--- src/rtl/cache_sched_pkg.sv ---
// Shared types and helpers for the cache line scheduler and its victim selector.
package cache_sched_pkg;

  localparam int unsigned MAX_LINES = 16;

  typedef enum logic [2:0] {
    IDLE       = 3'd0,
    SELECT     = 3'd1,
    ISSUE      = 3'd2,
    WAIT_START = 3'd3,
    WAIT_DONE  = 3'd4,
    SETTLE     = 3'd5
  } sched_state_t;

  // Callers cast the result down to their own line count.
  function automatic logic [MAX_LINES-1:0] onehot(input int idx);
    logic [MAX_LINES-1:0] vec;
    for (int i = 0; i < MAX_LINES; i++) begin
      vec[i] = (i == idx);
    end
    return vec;
  endfunction

endpackage

--- src/rtl/cache_victim_select.sv ---
// Picks the ready line with the smallest TTL; ties resolve to the lowest index.
module cache_victim_select #(
  parameter int unsigned NUM_LINES = 4,
  parameter int unsigned TTLBITS   = 8,
  parameter int unsigned IDXBITS   = $clog2(NUM_LINES)
) (
  input  logic [NUM_LINES-1:0]         ready,
  input  logic [NUM_LINES*TTLBITS-1:0] ttl,
  output logic [IDXBITS-1:0]           idx,
  output logic                         found
);

  logic [TTLBITS-1:0] best;

  always_comb begin
    found = 1'b0;
    idx   = '0;
    best  = '1;
    for (int i = 0; i < NUM_LINES; i++) begin
      // Strict less-than keeps the earlier (lower) index on equal TTLs.
      if (ready[i] && (!found || (ttl[i*TTLBITS +: TTLBITS] < best))) begin
        found = 1'b1;
        idx   = IDXBITS'(i);
        best  = ttl[i*TTLBITS +: TTLBITS];
      end
    end
  end

endmodule

--- src/rtl/cache_line_scheduler.sv ---
// Refill scheduler for a bank of cache lines sharing one memory port: detects a global
// miss, picks a victim, issues one fill/flush command and pauses the other lines.
module cache_line_scheduler
  import cache_sched_pkg::*;
#(
  parameter int unsigned ADDRBITS  = 32,
  parameter int unsigned LSBBITS   = 7,
  parameter int unsigned TTLBITS   = 8,
  parameter int unsigned NUM_LINES = 4,
  parameter int unsigned IDXBITS   = $clog2(NUM_LINES),
  parameter int unsigned CNTBITS   = 16
) (
  input  logic                         clk,
  input  logic                         reset_n,
  input  logic                         req_valid,
  input  logic [ADDRBITS-1:0]          req_addr,
  input  logic [NUM_LINES-1:0]         line_miss,
  input  logic [NUM_LINES-1:0]         line_dirty,
  input  logic [NUM_LINES-1:0]         line_ready,
  input  logic [NUM_LINES*TTLBITS-1:0] line_ttl,
  input  logic                         mem_busy,
  output logic [NUM_LINES-1:0]         line_flush,
  output logic [NUM_LINES-1:0]         line_fill,
  output logic [ADDRBITS-1:0]          new_region,
  output logic [NUM_LINES-1:0]         line_pause,
  output logic                         busy,
  output logic [IDXBITS-1:0]           victim_idx,
  output logic [CNTBITS-1:0]           miss_count
);

  sched_state_t         state_q, state_d;
  logic [ADDRBITS-1:0]  region_q;
  logic [IDXBITS-1:0]   victim_q;
  logic [NUM_LINES-1:0] fill_q, flush_q, pause_q;
  logic                 busy_q;
  logic [CNTBITS-1:0]   count_q;

  logic                 global_miss;
  logic                 sel_found;
  logic [IDXBITS-1:0]   sel_idx;
  logic [NUM_LINES-1:0] sel_oh, victim_oh;
  logic                 waiting;
  logic                 unused_addr;

  assign unused_addr = ^req_addr[LSBBITS-1:0];
  assign global_miss = req_valid & (&line_miss);
  assign sel_oh      = NUM_LINES'(onehot(int'(sel_idx)));
  assign victim_oh   = NUM_LINES'(onehot(int'(victim_q)));
  assign waiting     = (state_q == WAIT_START) || (state_q == WAIT_DONE);

  cache_victim_select #(
    .NUM_LINES (NUM_LINES),
    .TTLBITS   (TTLBITS),
    .IDXBITS   (IDXBITS)
  ) u_victim_select (
    .ready (line_ready),
    .ttl   (line_ttl),
    .idx   (sel_idx),
    .found (sel_found)
  );

  always_comb begin
    state_d = state_q;
    unique case (state_q)
      IDLE:       if (global_miss)           state_d = SELECT;
      SELECT:     if (sel_found)             state_d = ISSUE;
      ISSUE:                                 state_d = WAIT_START;
      WAIT_START: if (!line_ready[victim_q]) state_d = WAIT_DONE;
      WAIT_DONE:  if (line_ready[victim_q])  state_d = SETTLE;
      SETTLE:                                state_d = IDLE;
      default:                               state_d = IDLE;
    endcase
  end

  always_ff @(posedge clk) begin
    if (!reset_n) begin
      state_q  <= IDLE;
      region_q <= '0;
      victim_q <= '0;
      fill_q   <= '0;
      flush_q  <= '0;
      pause_q  <= '0;
      busy_q   <= 1'b0;
      count_q  <= '0;
    end else begin
      state_q <= state_d;
      busy_q  <= (state_d != IDLE);
      fill_q  <= '0;
      flush_q <= '0;
      // Pause reflects this cycle's state, so it trails the condition by one cycle.
      pause_q <= {NUM_LINES{mem_busy}} | (waiting ? ~victim_oh : '0);
      if ((state_q == IDLE) && global_miss) begin
        region_q <= {req_addr[ADDRBITS-1:LSBBITS], {LSBBITS{1'b0}}};
      end
      if ((state_q == SELECT) && sel_found) begin
        victim_q <= sel_idx;
        fill_q   <= sel_oh;
        flush_q  <= sel_oh & line_dirty;
      end
      if ((state_q == ISSUE) && (count_q != '1)) begin
        count_q <= count_q + CNTBITS'(1);
      end
    end
  end

  assign line_fill  = fill_q;
  assign line_flush = flush_q;
  assign line_pause = pause_q;
  assign new_region = region_q;
  assign busy       = busy_q;
  assign victim_idx = victim_q;
  assign miss_count = count_q;

endmodule

--- config.mk ---
export PLATFORM = ihp-sg13g2
export DESIGN_NAME = cache_line_scheduler
export DESIGN_NICKNAME = d
export VERILOG_FILES = /design/src/rtl/cache_sched_pkg.sv /design/src/rtl/cache_victim_select.sv /design/src/rtl/cache_line_scheduler.sv
export SDC_FILE = /design/constraint.sdc
export NUM_CORES = 1
export LEC_CHECK = 0
export ABC_AREA = 1
export BUFFER_PORTS_ARGS = -buffer_cell sg13g2_buf_4
export CAP_MARGIN = 20
export CORE_ASPECT_RATIO = 0.8
export CORE_UTILIZATION = 52
export CTS_BUF_LIST = sg13g2_buf_2 sg13g2_buf_4 sg13g2_buf_8
export CTS_CLUSTER_SIZE = 5
export DETAILED_ROUTE_END_ITERATION = 10
export PLACE_DENSITY = 0.89
export RECOVER_POWER = 25
export SLEW_MARGIN = 20
export SYNTH_ARGS = -nofsm -noshare
export SYNTH_HDL_FRONTEND = slang
export SYNTH_HIERARCHICAL = 1
export SYNTH_SLANG_ARGS = --single-unit
export TNS_END_PERCENT = 50
--- constraint.sdc ---
create_clock -name clk -period 3.15 [get_ports clk]
set_clock_uncertainty 0.15 [all_clocks]
set_input_delay 0.4725 -clock clk [delete_from_list [all_inputs] [get_ports clk]]
set_output_delay 0.4725 -clock clk [all_outputs]
set_load 0.03 [all_outputs]
--- ihp-sg13g2_excerpts/config.mk ---
# From ihp-sg13g2/config.mk (excerpt)
# The design's config.mk overrides what is set with ?=.
export DONT_USE_CELLS += \
sg13g2_lgcp_1 \
sg13g2_sighold \
sg13g2_slgcp_1 \
sg13g2_dfrbp_2
export MIN_ROUTING_LAYER    ?= Metal2
export MAX_ROUTING_LAYER    ?= Metal5
--- ihp-sg13g2_excerpts/tech.lef ---
# From ihp-sg13g2/lef/sg13g2_tech.lef (excerpt)
LAYER Metal1
  TYPE ROUTING ;
  DIRECTION HORIZONTAL ;
  PITCH 0.42 ;
  WIDTH 0.16 ;
END Metal1
LAYER Metal2
  TYPE ROUTING ;
  DIRECTION VERTICAL ;
  PITCH 0.48 ;
  WIDTH 0.20 ;
END Metal2
LAYER Metal3
  TYPE ROUTING ;
  DIRECTION HORIZONTAL ;
  PITCH 0.42 ;
  WIDTH 0.20 ;
END Metal3
LAYER Metal4
  TYPE ROUTING ;
  DIRECTION VERTICAL ;
  PITCH 0.48 ;
  WIDTH 0.20 ;
END Metal4
LAYER Metal5
  TYPE ROUTING ;
  DIRECTION HORIZONTAL ;
  PITCH 0.42 ;
  WIDTH 0.20 ;
END Metal5
# From ihp-sg13g2/lef/sg13g2_stdcell.lef (excerpt)
SITE CoreSite
  CLASS CORE ;
  SIZE 0.48 BY 3.78 ;
END CoreSite
--- ihp-sg13g2_excerpts/setRC.tcl ---
# From ihp-sg13g2/setRC.tcl (excerpt)
# Resistance in kohm and capacitance in pF, per um of wire. Final timing uses extracted values instead.
set_layer_rc -layer Metal2 -resistance 2.53519E-03 -capacitance 1.69121E-04
set_layer_rc -layer Metal3 -resistance 1.54329E-03 -capacitance 1.82832E-04
set_layer_rc -layer Metal4 -resistance 6.31424E-04 -capacitance 1.66454E-04
set_layer_rc -layer Metal5 -resistance 6.84051E-04 -capacitance 8.57431E-05
set_wire_rc -signal -resistance 2.07259E-03 -capacitance 1.73072E-04
set_wire_rc -clock -resistance 2.48603E-03 -capacitance 1.44812E-04
--- ihp-sg13g2_excerpts/cells.lib ---
/* An excerpt, not the whole library; the values are those that the flow read. It holds, for a
   selection of cell families, the type with the most instances after synthesis of the first run. It
   also covers part of the worst setup path after layout of the first run. Delay tables are given
   for some arcs of that path. Further tables are examples, with their first few index points only.
   Other cells, attributes and tables are omitted. */
/* ihp-sg13g2/lib/sg13g2_stdcell_typ_1p20V_25C.lib */
library (sg13g2_stdcell_typ_1p20V_25C) {
  delay_model : table_lookup;
  capacitive_load_unit (1,pf);
  leakage_power_unit : "1pW";
  time_unit : "1ns";
  voltage_unit : "1V";
  nom_temperature : 25;
  nom_voltage : 1.2;
  operating_conditions (sg13g2_stdcell_typ_1p20V_25C) {
    process : 1;
    temperature : 25;
    voltage : 1.2;
  }
  lu_table_template (TIMING_DELAY_7x7ds1) {
    variable_1 : input_net_transition;
    variable_2 : total_output_net_capacitance;
  }
  power_lut_template (passive_POWER_7x1ds1) {
    variable_1 : input_transition_time;
  }
  cell (sg13g2_a21oi_1) {
    area : 9.072;
    cell_leakage_power : 114.477;
    pin (Y) {
      direction : "output";
      function : "!((A1*A2)+B1)";
    }
    pin (A1) {
      direction : "input";
      capacitance : 0.00301392;
    }
    pin (A2) {
      direction : "input";
      capacitance : 0.00304949;
    }
    pin (B1) {
      direction : "input";
      capacitance : 0.00287829;
    }
  }
  cell (sg13g2_buf_4) {
    area : 14.5152;
    pin (X) {
      direction : "output";
      function : "A";
      timing () {
        related_pin : "A";
        timing_sense : positive_unate;
        timing_type : combinational;
        cell_fall (TIMING_DELAY_7x7ds1) {
          index_1 ("0.0186, 0.0966, 0.174, 0.3294, 0.6408, 1.263, 2.5074");
          index_2 ("0.001, 0.0936, 0.156, 0.2592, 0.432, 0.72, 1.2");
          values ( \
            "0.0624446, 0.126646, 0.162059, 0.219971, 0.3164, 0.47678, 0.744084", \
            "0.0998451, 0.165055, 0.200625, 0.258456, 0.354944, 0.515315, 0.782426", \
            "0.124525, 0.191821, 0.227359, 0.285247, 0.381483, 0.541902, 0.809068", \
            "0.159644, 0.231784, 0.267445, 0.325087, 0.421314, 0.581694, 0.848629", \
            "0.206049, 0.287523, 0.324136, 0.381138, 0.476863, 0.636349, 0.903047", \
            "0.260422, 0.356317, 0.393672, 0.451581, 0.546171, 0.704788, 0.970741", \
            "0.316414, 0.433542, 0.476436, 0.536923, 0.632485, 0.792146, 1.05667" \
          );
        }
      }
    }
    pin (A) {
      direction : "input";
      capacitance : 0.00370215;
    }
  }
  cell (sg13g2_dfrbpq_1) {
    area : 48.9888;
    cell_leakage_power : 510.516;
    pin (Q) {
      direction : "output";
      function : "IQ";
    }
    pin (CLK) {
      direction : "input";
      capacitance : 0.00276968;
      internal_power () {
        rise_power (passive_POWER_7x1ds1) {
          index_1 ("0.0186, 0.0966");
          values ( \
            "0.0110468, 0.0106605" \
          );
        }
      }
    }
    pin (D) {
      direction : "input";
      capacitance : 0.00141962;
    }
    pin (RESET_B) {
      direction : "input";
      capacitance : 0.00508666;
    }
    ff (IQ,IQN) {
      clear : "RESET_B'";
      clocked_on : "CLK";
      next_state : "D";
    }
  }
  cell (sg13g2_inv_1) {
    area : 5.4432;
    cell_leakage_power : 63.0032;
    pin (Y) {
      direction : "output";
      function : "!(A)";
    }
    pin (A) {
      direction : "input";
      capacitance : 0.00286745;
    }
  }
  cell (sg13g2_nand2_1) {
    area : 7.2576;
    cell_leakage_power : 81.2456;
    pin (Y) {
      direction : "output";
      function : "!(A*B)";
      timing () {
        related_pin : "B";
        timing_sense : negative_unate;
        timing_type : combinational;
        cell_fall (TIMING_DELAY_7x7ds1) {
          index_1 ("0.0186, 0.0966, 0.174, 0.3294, 0.6408, 1.263, 2.5074");
          index_2 ("0.001, 0.0234, 0.039, 0.0648, 0.108, 0.18, 0.3");
          values ( \
            "0.0350609, 0.128175, 0.191859, 0.297118, 0.473446, 0.766725, 1.25585", \
            "0.0596944, 0.16506, 0.229528, 0.335047, 0.5114, 0.805367, 1.2942", \
            "0.0739712, 0.196359, 0.264002, 0.370969, 0.547623, 0.84148, 1.33094", \
            "0.0923331, 0.247586, 0.323694, 0.43819, 0.618674, 0.913244, 1.40263", \
            "0.116725, 0.327295, 0.421046, 0.55329, 0.750662, 1.05624, 1.54838", \
            "0.151386, 0.445147, 0.56843, 0.735453, 0.970356, 1.31214, 1.83084", \
            "0.202186, 0.606791, 0.781096, 1.00635, 1.30755, 1.72415, 2.31785" \
          );
        }
      }
    }
    pin (A) {
      direction : "input";
      capacitance : 0.00288593;
    }
    pin (B) {
      direction : "input";
      capacitance : 0.00297812;
    }
  }
  cell (sg13g2_nor2_1) {
    area : 7.2576;
    pin (Y) {
      direction : "output";
      function : "!(A+B)";
      timing () {
        related_pin : "B";
        timing_sense : negative_unate;
        timing_type : combinational;
        cell_fall (TIMING_DELAY_7x7ds1) {
          index_1 ("0.0186, 0.0966, 0.174, 0.3294, 0.6408, 1.263, 2.5074");
          index_2 ("0.001, 0.0234, 0.039, 0.0648, 0.108, 0.18, 0.3");
          values ( \
            "0.0219387, 0.0737406, 0.108211, 0.165142, 0.260506, 0.419373, 0.68405", \
            "0.0431965, 0.119781, 0.157191, 0.215366, 0.310773, 0.469518, 0.734276", \
            "0.0545436, 0.154157, 0.198188, 0.261703, 0.359724, 0.518755, 0.783124", \
            "0.0688692, 0.205559, 0.262306, 0.339533, 0.449556, 0.615191, 0.880689", \
            "0.0873237, 0.280785, 0.358076, 0.459941, 0.597672, 0.790102, 1.0737", \
            "0.10902, 0.384406, 0.495475, 0.63532, 0.822689, 1.06863, 1.40788", \
            "0.131103, 0.515321, 0.67762, 0.882984, 1.14255, 1.48329, 1.92656" \
          );
        }
      }
    }
    pin (A) {
      direction : "input";
      capacitance : 0.00304068;
    }
    pin (B) {
      direction : "input";
      capacitance : 0.00291906;
    }
  }
}
Cells and area after synthesis of the first run, for the excerpt's cell types:

Instances and area
* inv_1: number 70, area 381.0 um^2
* nand2_1: number 69, area 500.8 um^2
* dfrbpq_1: number 59, area 2890.3 um^2
* a21oi_1: number 53, area 480.8 um^2
* nor2_1: number 41, area 297.6 um^2
* buf_4: number 2, area 29.0 um^2
* types not in the excerpt (24): number 161, area 1627.3 um^2
* total: number 455, area 6206.8 um^2

Worst setup path after layout of the first run, arc by arc:

With extracted wires. A load is pins plus wire; the timer also models wire resistance, so a delay can differ from the table's value at that load.

* kind: input -> register
* input arrival: 0.4725 ns

Arcs
* buf_4: arc A to X, transitions fall to fall, input wire delay 0.0001 ns, input transition 0.0001 ns, load capacitance 0.0457 pF, cell delay 0.0839 ns
* nand2_1: arc B to Y, transitions fall to rise, input wire delay 0.0002 ns, input transition 0.0479 ns, load capacitance 0.0072 pF, cell delay 0.0555 ns
* nand2_1: arc A to Y, transitions rise to fall, input wire delay 0.0000 ns, input transition 0.0460 ns, load capacitance 0.0063 pF, cell delay 0.0620 ns
* nand2_1: arc A to Y, transitions fall to rise, input wire delay 0.0001 ns, input transition 0.0506 ns, load capacitance 0.0040 pF, cell delay 0.0410 ns
* nand2_1: arc B to Y, transitions rise to fall, input wire delay 0.0000 ns, input transition 0.0326 ns, load capacitance 0.0039 pF, cell delay 0.0516 ns
* nand2_1: arc A to Y, transitions fall to rise, input wire delay 0.0000 ns, input transition 0.0388 ns, load capacitance 0.0042 pF, cell delay 0.0382 ns
* nand2_1: arc A to Y, transitions rise to fall, input wire delay 0.0000 ns, input transition 0.0368 ns, load capacitance 0.0034 pF, cell delay 0.0458 ns
* nand2_1: arc A to Y, transitions fall to rise, input wire delay 0.0000 ns, input transition 0.0346 ns, load capacitance 0.0063 pF, cell delay 0.0434 ns
* nand2_2: arc A to Y, transitions rise to fall, input wire delay 0.0000 ns, input transition 0.0426 ns, load capacitance 0.0092 pF, cell delay 0.0534 ns
* nand2_2: arc A to Y, transitions fall to rise, input wire delay 0.0001 ns, input transition 0.0422 ns, load capacitance 0.0064 pF, cell delay 0.0347 ns
* nand2_2: arc A to Y, transitions rise to fall, input wire delay 0.0000 ns, input transition 0.0343 ns, load capacitance 0.0076 pF, cell delay 0.0469 ns
* nand2_2: arc A to Y, transitions fall to rise, input wire delay 0.0001 ns, input transition 0.0416 ns, load capacitance 0.0100 pF, cell delay 0.0403 ns
* (+14 left out)
* o21ai_1: arc A1 to Y, transitions fall to rise, input wire delay 0.0005 ns, input transition 0.0258 ns, load capacitance 0.0104 pF, cell delay 0.1357 ns
* nor2_1: arc B to Y, transitions rise to fall, input wire delay 0.0002 ns, input transition 0.1336 ns, load capacitance 0.0062 pF, cell delay 0.0689 ns
* a21oi_1: arc B1 to Y, transitions fall to rise, input wire delay 0.0001 ns, input transition 0.0460 ns, load capacitance 0.0039 pF, cell delay 0.0713 ns
* nand2_1: arc B to Y, transitions rise to fall, input wire delay 0.0000 ns, input transition 0.0623 ns, load capacitance 0.0034 pF, cell delay 0.0595 ns
* nand2_1: arc A to Y, transitions fall to rise, input wire delay 0.0000 ns, input transition 0.0354 ns, load capacitance 0.0054 pF, cell delay 0.0406 ns
* nand2_1: arc A to Y, transitions rise to fall, input wire delay 0.0001 ns, input transition 0.0432 ns, load capacitance 0.0049 pF, cell delay 0.0548 ns
* nand2_1: arc B to Y, transitions fall to rise, input wire delay 0.0000 ns, input transition 0.0430 ns, load capacitance 0.0085 pF, cell delay 0.0576 ns
* nand2_2: arc A to Y, transitions rise to fall, input wire delay 0.0001 ns, input transition 0.0566 ns, load capacitance 0.0062 pF, cell delay 0.0505 ns
* nand2_2: arc A to Y, transitions fall to rise, input wire delay 0.0000 ns, input transition 0.0369 ns, load capacitance 0.0137 pF, cell delay 0.0447 ns
* nand2_2: arc A to Y, transitions rise to fall, input wire delay 0.0001 ns, input transition 0.0411 ns, load capacitance 0.0258 pF, cell delay 0.0914 ns
* nor3_2: arc A to Y, transitions fall to rise, input wire delay 0.0001 ns, input transition 0.0883 ns, load capacitance 0.0067 pF, cell delay 0.1180 ns
* and2_1: arc A to X, transitions rise to rise, input wire delay 0.0001 ns, input transition 0.1011 ns, load capacitance 0.0046 pF, cell delay 0.1111 ns

* data arrival time: 3.0218 ns
* data required time: 3.2064 ns
* setup slack: 0.1847 ns

==> flow_summary.yaml, run 1 <==
routing:
  dr_total_vias: 3513
  postRouteAntennaNets: 0
  totalWireLength_um: 14600
  avgRoutedWirePerCell_um: 21.6
  detailedRoute.firstPassIterationCount: 4
  via_per_inst: 5.18
  drc: 0
  drt_first_iter_violations: 285
sta:
  finalSetupViolations: 0
  timing.final.crit_period_ps: 2970
  drv_fanout: 1
  fmax_ghz: 0.337
  hold_viol_final: 0
  post-route-period-util_pct: 94.1
  max_slew_margin_pct: 87.1
  fin_setup_tns_ps: 0
  maxSlewViolCount: 0
  worst_slew_pin_slew_ps: 323
critical_path:
  timing.setup.critical_path_class: "input port to flop"
  required_ps: 3210
  regToRegStartpoint: "miss_count[2]$_SDFFE_PN0P_"
  slowest_delay_ps: 140
  critical_path_peak_fanout: 8
  cp.arrival_ps: 3020
  nature_of_the_critical_path_endpoint: "flop"
  worst_path_max_delay_cell: "sg13g2_a22oi_1"
  setup.worst_path.end: "line_flush[0]$_SDFF_PN0_"
  r2r_cells: 11
  critPathLaunch: "line_ready[0]"
  worstSetupStartpointType: "input port"
  rr_endpoint: "miss_count[13]$_SDFFE_PN0P_"
  regToRegSetupSlack_ps: 1190
  crit_path_frequent_cell: "sg13g2_nand2_2"
cells_and_area:
  multiInputGateArea_sq_um: 2700
  finalInstanceArea_sq_um: 8870
  fillers: 513
  syn_to_final_growth_pct: 42.9
  finish.net_count: 755
  post_route_cells_drive_above_1_share_pct: 25.1
  antenna_diode_count: 0
  regArea_sq_um: 2890
  finalCoreUtilization_pct: 77.3
  mostFrequentLayoutCell: "sg13g2_buf_4"
  final_cell_mix: "110 x sg13g2_buf_4, 73 x sg13g2_inv_1, 62 x sg13g2_nand2_1, 59 x sg13g2_dfrbpq_1, 59 x sg13g2_tiehi"
logic_synthesis:
  synth_cell_types: 30
  synthTopCellsByArea: "sg13g2_dfrbpq_1 47%, sg13g2_nand2_1 8.1%, sg13g2_a21oi_1 7.7%"
  synth.area.mux_share_pct: 0
  ys.flop_type: "sg13g2_dfrbpq_1"
  combinational_family_with_the_most_area_after_synthesis: "simple AND/OR/NAND/NOR gates"
  post_synth_instance_area_sq_um: 6210
  post_synth_xor_area_fraction_pct: 0.935
  sequential_share_of_the_synthesized_area_pct: 46.6
  total_of_flip_flops_plus_latches_after_synthesis: 59
  synth-compound-area-share_pct: 15.6
  synthDominantCellAreaShare_pct: 46.6
  synthDominantAreaCellType: "sg13g2_dfrbpq_1"
  synthesis.instances: 455
  synth_simple_gate_area_share_pct: 26.0
  synthesis.yosys.warnings: 4
  average_cell_area_after_synthesis_sq_um: 13.6
cts:
  cts-buffers-inserted: 17
  hold_bufs_inserted_after_cts: 0
  clk_transition_reported_paths_ps: 30
  worst_skew_pair.late_latency_ps: 330
  buffer_depth_of_the_longest_clock_path: 2
  cts_tree: "built"
  number_of_h_tree_levels: 4
  clock-root-buffer: "sg13g2_buf_4"
  tritoncts_num_sinks: 59
grt:
  grt_pass1_vias: 3558
  grt_max_degree: 17
  grt.overflow.total: 0
  grt_antenna_before_repair: 0
  globalRouteTotalUtil_pct: 9.69
  first_pass_grt_wire_length_um: 22800
place:
  dpl_cell_area_sq_um: 8460
  hpwlAfterDp_um: 11900
  io_buffers: 128
  gpl.final_weighted_congestion: 0.522
job:
  max_cap_violations: 0
outcome:
  status: "finished with violations"
  failed_checks: "max-fanout violations"
power_and_ir_drop:
  power.ir.vdd_worst_mv: 5.15
  post-layout-total-power_mw: 1.85
  pwr_density_cell_nw_per_um2: 209
  leakage_nw: 230
floorplanning:
  dieWidth_um: 157
  die_height_um: 133
  start_util_pct: 54.1
  tap-cell-count: 0
  die_area_sq_um: 20900
  floorplan.core_area_sq_um: 11500
  num_io_pins: 143
  placementRows: 25
hold_path:
  holdCritStartpoint: "new_region[30]$_SDFFE_PN0P_"
  min_path_type: "flop to flop"
cell families (layout without fill, tap and decap cells):
group | Yosys count | count (layout)
other cells | 2 | 66
simple gates | 192 | 192
buf+inv | 95 | 254
compound gates | 103 | 103
flops | 59 | 59
xor+xnor | 4 | 4
critical path: cells and delay by family:
family | cells | cell delay, ps
AND/OR/NAND/NOR | 30 | 1720
buffers and inverters | 4 | 370
AO/OA/AOI/OAI | 4 | 460
per-stage QoR:
stage	hold WS, ps	instances	worst slack, ps
floorplan	200	519	317
global placement	129	649	21.8
detailed placement	131	649	-141
CTS	135	671	171
global route	130	678	-64.5
finish	133	678	185
final cells by class:
class / count / area share (%)
Clock buffer: 17 / 4.42
Sequential cell: 59 / 32.6
Clock inverter: 5 / 0.307
Multi-Input combinational cell: 299 / 30.5
Timing Repair Buffer: 161 / 22.4
Tie cell: 66 / 5.40
Inverter: 71 / 4.42
layer usage:
layer	share of wire, %	wire length [um]	track usage (%)
Metal5	0	0	0
Metal3	38	5630	14.2
Metal2	59	8590	25.8
Metal4	2.9	425	0
cell usage after synthesis, types with 2 or more instances:
cell,n
sg13g2_xnor2_1,4
sg13g2_nor2b_1,6
sg13g2_nand3_1,23
sg13g2_nor3_1,13
sg13g2_nand2b_1,6
sg13g2_and2_1,7
sg13g2_inv_1,70
sg13g2_and4_1,2
sg13g2_nor2_1,41
sg13g2_buf_1,16
sg13g2_o21ai_1,39
sg13g2_buf_8,5
sg13g2_dfrbpq_1,59
sg13g2_buf_4,2
sg13g2_nand2_2,16
sg13g2_a21oi_1,53
sg13g2_nand4_1,2
sg13g2_a21o_1,3
sg13g2_a22oi_1,6
sg13g2_nand2_1,69
sg13g2_nor3_2,3
sg13g2_a21oi_2,2
power breakdown:
part / total, mW / switching (mW) / internal (mW)
Clock: 0.599 / 0.212 / 0.386
Sequential: 1.03 / 0.00438 / 1.03
Combinational: 0.220 / 0.122 / 0.0987
worst min-delay path by stage:
stage / end / cells after the start
2_1_floorplan: state_q[2]$_SDFF_PN0_ / 3
3_3_place_gp: new_region[9]$_SDFFE_PN0P_ / 2
3_5_place_dp: new_region[20]$_SDFFE_PN0P_ / 2
4_1_cts: line_flush[3]$_SDFF_PN0_ / 2
5_1_grt: line_flush[2]$_SDFF_PN0_ / 2
6_report: new_region[30]$_SDFFE_PN0P_ / 2
registers in the layout (all words and copies together) (netlist names):
name / cells
line_flush: 4
busy: 1
line_pause: 4
miss_count: 16
new_region: 25
line_fill: 4
state_q: 3
victim_idx: 2
timing repair:
| item | in CTS | in global routing |
|---|---|---|
| endpoints found under the hold margin | 0 | 0 |
| setup buffers | 0 | 7 |
| endpoints found under the setup margin | 0 | 8 |
| resized for setup | 0 | 17 |
Note: power is estimated with default switching activity, not from simulation.
==> run 2, diff against run 1 <==
Settings changed: CORE_MARGIN from default to 25.
==> flow_summary.yaml, run 2 (synthesis gave the netlist of run 1 again) <==
cells_and_area:
  mostFrequentLayoutCell: "sg13g2_buf_4"
  fin_cells: 675
  finalCoreUtilization_pct: 76.5
  finish.net_count: 752
  syn_to_final_growth_pct: 41.4
  largest_register_ffs: 25
  antenna_diode_count: 0
  post_route_cells_drive_above_1_share_pct: 23.0
  final_cell_mix: "107 x sg13g2_buf_4, 74 x sg13g2_inv_1, 68 x sg13g2_nand2_1, 59 x sg13g2_dfrbpq_1, 59 x sg13g2_tiehi"
grt:
  grt_antenna_before_repair: 0
  first_pass_grt_wire_length_um: 23100
  grt_max_degree: 17
  globalRouteTotalUtil_pct: 8.18
  grt.overflow.total: 0
  grt_pass1_vias: 3443
routing:
  dr_total_vias: 3569
  drt_first_iter_violations: 254
  totalWireLength_um: 15500
  avgRoutedWirePerCell_um: 22.9
  postRouteAntennaNets: 0
  detailedRoute.firstPassIterationCount: 4
  drc: 0
  via_per_inst: 5.29
job:
  max_cap_violations: 0
sta:
  drv_fanout: 1
  worst_slew_pin_slew_ps: 360
  maxSlewViolCount: 0
  post-route-period-util_pct: 93.8
  max_slew_margin_pct: 85.7
  hold_viol_final: 0
  timing.final.crit_period_ps: 2960
  finalSetupViolations: 0
  fmax_ghz: 0.338
critical_path:
  rr_endpoint: "miss_count[5]$_SDFFE_PN0P_"
  critical_path_peak_fanout: 8
  worstSetupStartpointType: "input port"
  required_ps: 3210
  critPathLaunch: "line_ready[0]"
  setup.worst_path.end: "line_flush[2]$_SDFF_PN0_"
  timing.setup.critical_path_class: "input port to flop"
  cp.arrival_ps: 3010
  worst_path_max_delay_cell: "sg13g2_nand2_1"
  nature_of_the_critical_path_endpoint: "flop"
  regToRegStartpoint: "miss_count[1]$_SDFFE_PN0P_"
  r2r_cells: 12
  regToRegSetupSlack_ps: 940
  slowest_delay_ps: 140
place:
  io_buffers: 128
  gpl.final_weighted_congestion: 0.502
  cell_total_after_placement: 651
  hpwlAfterDp_um: 12900
outcome:
  failed_checks: "max-fanout violations"
  status: "finished with violations"
power_and_ir_drop:
  seqPwrFrac_pct: 56.2
  power.combinational.fraction_pct: 11.3
  pwr_density_cell_nw_per_um2: 210
  leakage_nw: 236
  power_switching_mw: 0.333
  power.ir.vdd_worst_mv: 5.95
  power.switching_fraction_pct: 18.1
  post-layout-total-power_mw: 1.84
  cellInternalPower_mw: 1.51
  share_clk_of_total_power_pct: 32.5
cts:
  clock-root-buffer: "sg13g2_buf_4"
  buffer_depth_of_the_longest_clock_path: 2
  tritoncts_num_sinks: 59
  worst_skew_pair.late_latency_ps: 320
  cts-buffers-inserted: 17
  cts_tree: "built"
  clk_transition_reported_paths_ps: 30
  number_of_h_tree_levels: 4
floorplanning:
  placementRows: 25
  floorplan.core_area_sq_um: 11500
  die_area_sq_um: 25400
  tap-cell-count: 0
  num_io_pins: 143
  die_height_um: 148
  start_util_pct: 54.1
  dieWidth_um: 172
hold_path:
  min_path_type: "flop to flop"
[run 2: power groups by stage]
stage	combinational [mW]	sequential (mW)	clock, mW
after floorplan	0.107	1.05	0
after global placement	0.196	1.04	0
after detailed placement	0.201	1.04	0
after CTS	0.203	1.03	0.612
after global routing	0.229	1.03	0.643
final	0.208	1.03	0.598
[run 2: final cells by class]
type	count	area (sq um)
Clock buffer	17	392
Clock inverter	5	27.2
Fill cell	499	2700
Inverter	71	390
Multi-Input combinational cell	299	2680
Sequential cell	59	2890
Tie cell	66	479
Timing Repair Buffer	158	1920
[run 2: worst min path at each step]
stage | to | depth (start not counted) | startpoint
after floorplan | state_q[2]$_SDFF_PN0_ | 3 | state_q[1]$_SDFF_PN0_
after global placement | new_region[15]$_SDFFE_PN0P_ | 2 | new_region[15]$_SDFFE_PN0P_
after detailed placement | new_region[12]$_SDFFE_PN0P_ | 2 | new_region[12]$_SDFFE_PN0P_
after CTS | new_region[28]$_SDFFE_PN0P_ | 2 | new_region[28]$_SDFFE_PN0P_
after global routing | line_flush[3]$_SDFF_PN0_ | 2 | line_dirty[3]
final | new_region[23]$_SDFFE_PN0P_ | 2 | new_region[23]$_SDFFE_PN0P_
[run 2: what timing repair did]
| item | 4_1_cts | 5_1_grt |
|---|---|---|
| resized for setup | 0 | 9 |
| endpoints found under the hold margin | 0 | 0 |
| setup buffers | 0 | 2 |
| endpoints found under the setup margin | 0 | 7 |
| hold buffers | 0 | 0 |
[run 2: routing by layer]
layer | wire [um] | vias up | global-route usage, % | part of all wire (%)
Metal4 | 708 | 0 | 0.0705 | 4.6
Metal2 | 8590 | 1576 | 21.7 | 55
Metal1 | - | 1869 | - | -
Metal3 | 6190 | 124 | 12.0 | 40
Metal5 | 0 | - | 0 | 0
[run 2: critical path: cells and delay by family]
family / cells / cell delay, ps
and+or+nand+nor: 31 / 1890
AOI/OAI and AO/OA: 4 / 350
buffers and inverters: 3 / 310
[run 2: through the flow]
| stage | TNS, ps | hold slack, ps | worst slack (ps) | cell area [sq um] |
|---|---|---|---|---|
| after global placement | 0 | 127 | 0.0435 | 8460 |
| after detailed placement | -351 | 131 | -110 | 8460 |
| after CTS | 0 | 140 | 221 | 8880 |
| after global routing | -177 | 127 | -40.7 | 8780 |
| after floorplan | 0 | 200 | 317 | 6670 |
| final | 0 | 133 | 194 | 8780 |
==> run 3, diff against run 2 <==
Settings changed: CORE_UTILIZATION 52 to 47, PLACE_DENSITY 0.89 to 0.85.
Clock period 3.15 ns to 2.4 ns, I/O delays scaled along.
==> flow_summary.yaml, run 3 (synthesis gave the netlist of run 1 again) <==
floorplanning:
  floorplan.core_area_sq_um: 12500
  die_area_sq_um: 27300
  placementRows: 26
  tap-cell-count: 0
  die_height_um: 153
  num_io_pins: 143
  start_util_pct: 49.5
  dieWidth_um: 178
critical_path:
  worst_path_max_delay_cell: "sg13g2_a21oi_1"
  required_ps: 2460
  nature_of_the_critical_path_endpoint: "flop"
  rr_endpoint: "miss_count[2]$_SDFFE_PN0P_"
  slowest_delay_ps: 120
  r2r_cells: 11
  regToRegSetupSlack_ps: 200
  critical_path_peak_fanout: 8
  regToRegStartpoint: "miss_count[1]$_SDFFE_PN0P_"
  crit_path_frequent_cell: "sg13g2_nand2_2"
  critPathLaunch: "line_ttl[1]"
  timing.setup.critical_path_class: "input port to flop"
  cp.arrival_ps: 2830
  worstSetupStartpointType: "input port"
hold_path:
  min_path_type: "input port to flop"
  timing.hold.worst_endpoint: "line_flush[3]$_SDFF_PN0_"
  holdCritStartpoint: "line_dirty[3]"
  worst_hold_path.num_cells: 2
routing:
  detailedRoute.firstPassIterationCount: 4
  postRouteAntennaNets: 0
  drt_first_iter_violations: 248
  avgRoutedWirePerCell_um: 22.6
  totalWireLength_um: 16500
  dr_total_vias: 3760
  via_per_inst: 5.14
  drc: 0
cells_and_area:
  finish.net_count: 808
  fillers: 569
  largest_register_ffs: 25
  post_route_cells_drive_above_1_share_pct: 24.4
  syn_to_final_growth_pct: 51.2
  finalCoreUtilization_pct: 74.8
  final_cell_mix: "103 x sg13g2_buf_4, 102 x sg13g2_buf_1, 70 x sg13g2_inv_1, 59 x sg13g2_dfrbpq_1, 59 x sg13g2_tiehi"
  mostFrequentLayoutCell: "sg13g2_buf_4"
  fin_cells: 731
  antenna_diode_count: 0
cts:
  cts-buffers-inserted: 17
  clk_transition_reported_paths_ps: 30
  buffer_depth_of_the_longest_clock_path: 2
  clock-root-buffer: "sg13g2_buf_4"
  tritoncts_num_sinks: 59
  number_of_h_tree_levels: 4
  worst_skew_pair.late_latency_ps: 320
  hold_bufs_inserted_after_cts: 0
  cts_tree: "built"
grt:
  grt_max_degree: 17
  global_route.usage.metal4_pct: 0.310
  grt.overflow.total: 0
  gr-usage-metal2_pct: 21.5
  grt_busiest_layer: "Metal2"
  globalRouteTotalUtil_pct: 8.16
  grt_util_metal3_pct: 11.8
  grt_antenna_before_repair: 0
  first_pass_grt_wire_length_um: 25000
  grt_pass1_vias: 3764
power_and_ir_drop:
  pwr_density_cell_nw_per_um2: 263
  power.ir.vdd_worst_mv: 3.35
  leakage_nw: 272
  seqPwrFrac_pct: 55.1
  power_switching_mw: 0.451
  share_clk_of_total_power_pct: 31.7
  power.combinational.fraction_pct: 13.2
  post-layout-total-power_mw: 2.46
  power.switching_fraction_pct: 18.3
  cellInternalPower_mw: 2.01
job:
  max_cap_violations: 0
place:
  gpl.final_weighted_congestion: 0.524
  hpwlAfterDp_um: 13200
  io_buffers: 128
  cell_total_after_placement: 684
  detailedPlace.worstSlack_ps: -632
sta:
  hold_viol_final: 0
  post-route-period-util_pct: 115
  drv_fanout: 1
  fin_setup_tns_ps: -3430
  fmax_ghz: 0.361
  maxSlewViolCount: 0
  setup_repair_after_global_routing_missed_its_margin: "true"
  worst_slew_pin_slew_ps: 355
  finalSetupViolations: 10
  timing.final.crit_period_ps: 2770
  fin_ws_ps: -371
  max_slew_margin_pct: 85.8
outcome:
  failed_checks: "max-fanout violations, negative setup slack"
  status: "finished with violations"
[run 3: area by class of cell]
type                    instances  area (sq um)  share of cell area, %
multi-input cells             299          2730                   29.1
inverters                      71           415                   4.43
clock buffers                  17           392                   4.18
clock inverters                 5          27.2                  0.290
flip-flops and latches         59          2890                   30.8
repair buffers                214          2450                   26.1
tie cells                      66           479                   5.10
[run 3: routing by layer]
metal   up-vias  wire length, um
Metal5        -                0
Metal4        0              719
Metal3      109             6730
Metal2     1670             9060
Metal1     1981                -
[run 3: worst max path at each step]
stage | slack (ps) | cells after the start | to
after floorplan | -310 | 37 | line_flush[1]$_SDFF_PN0_
after global placement | -520 | 37 | line_flush[1]$_SDFF_PN0_
after detailed placement | -630 | 37 | line_flush[1]$_SDFF_PN0_
after CTS | -270 | 38 | line_flush[1]$_SDFF_PN0_
after global routing | -570 | 39 | victim_idx[1]$_SDFFE_PN0P_
final | -370 | 37 | line_flush[2]$_SDFF_PN0_
[run 3: what timing repair did]
item	in CTS	in global routing
endpoints found under the setup margin	10	15
pin swaps	25	16
setup buffers	21	4
gates resized for setup	22	10
[run 3: power groups by stage]
stage | registers [mW] | clock network, mW | logic (mW)
6_report | 1.36 | 0.781 | 0.326
5_1_grt | 1.36 | 0.842 | 0.358
4_1_cts | 1.36 | 0.799 | 0.317
3_5_place_dp | 1.37 | 0 | 0.289
3_3_place_gp | 1.37 | 0 | 0.281
2_1_floorplan | 1.38 | 0 | 0.145
[run 3: worst max-delay path, delay by kind of cell]
family | cells | cell delay, ps
buffers and inverters | 6 | 440
and+or+nand+nor | 28 | 1680
AOI/OAI and AO/OA | 3 | 320
[run 3: stage by stage]
stage          instance area, sq um  hold WS (ps)
6_report                       9380          37.9
5_1_grt                        9380          20.3
4_1_cts                        9470          24.8
3_5_place_dp                   8750           132
3_3_place_gp                   8750           128
2_1_floorplan                  6710           200
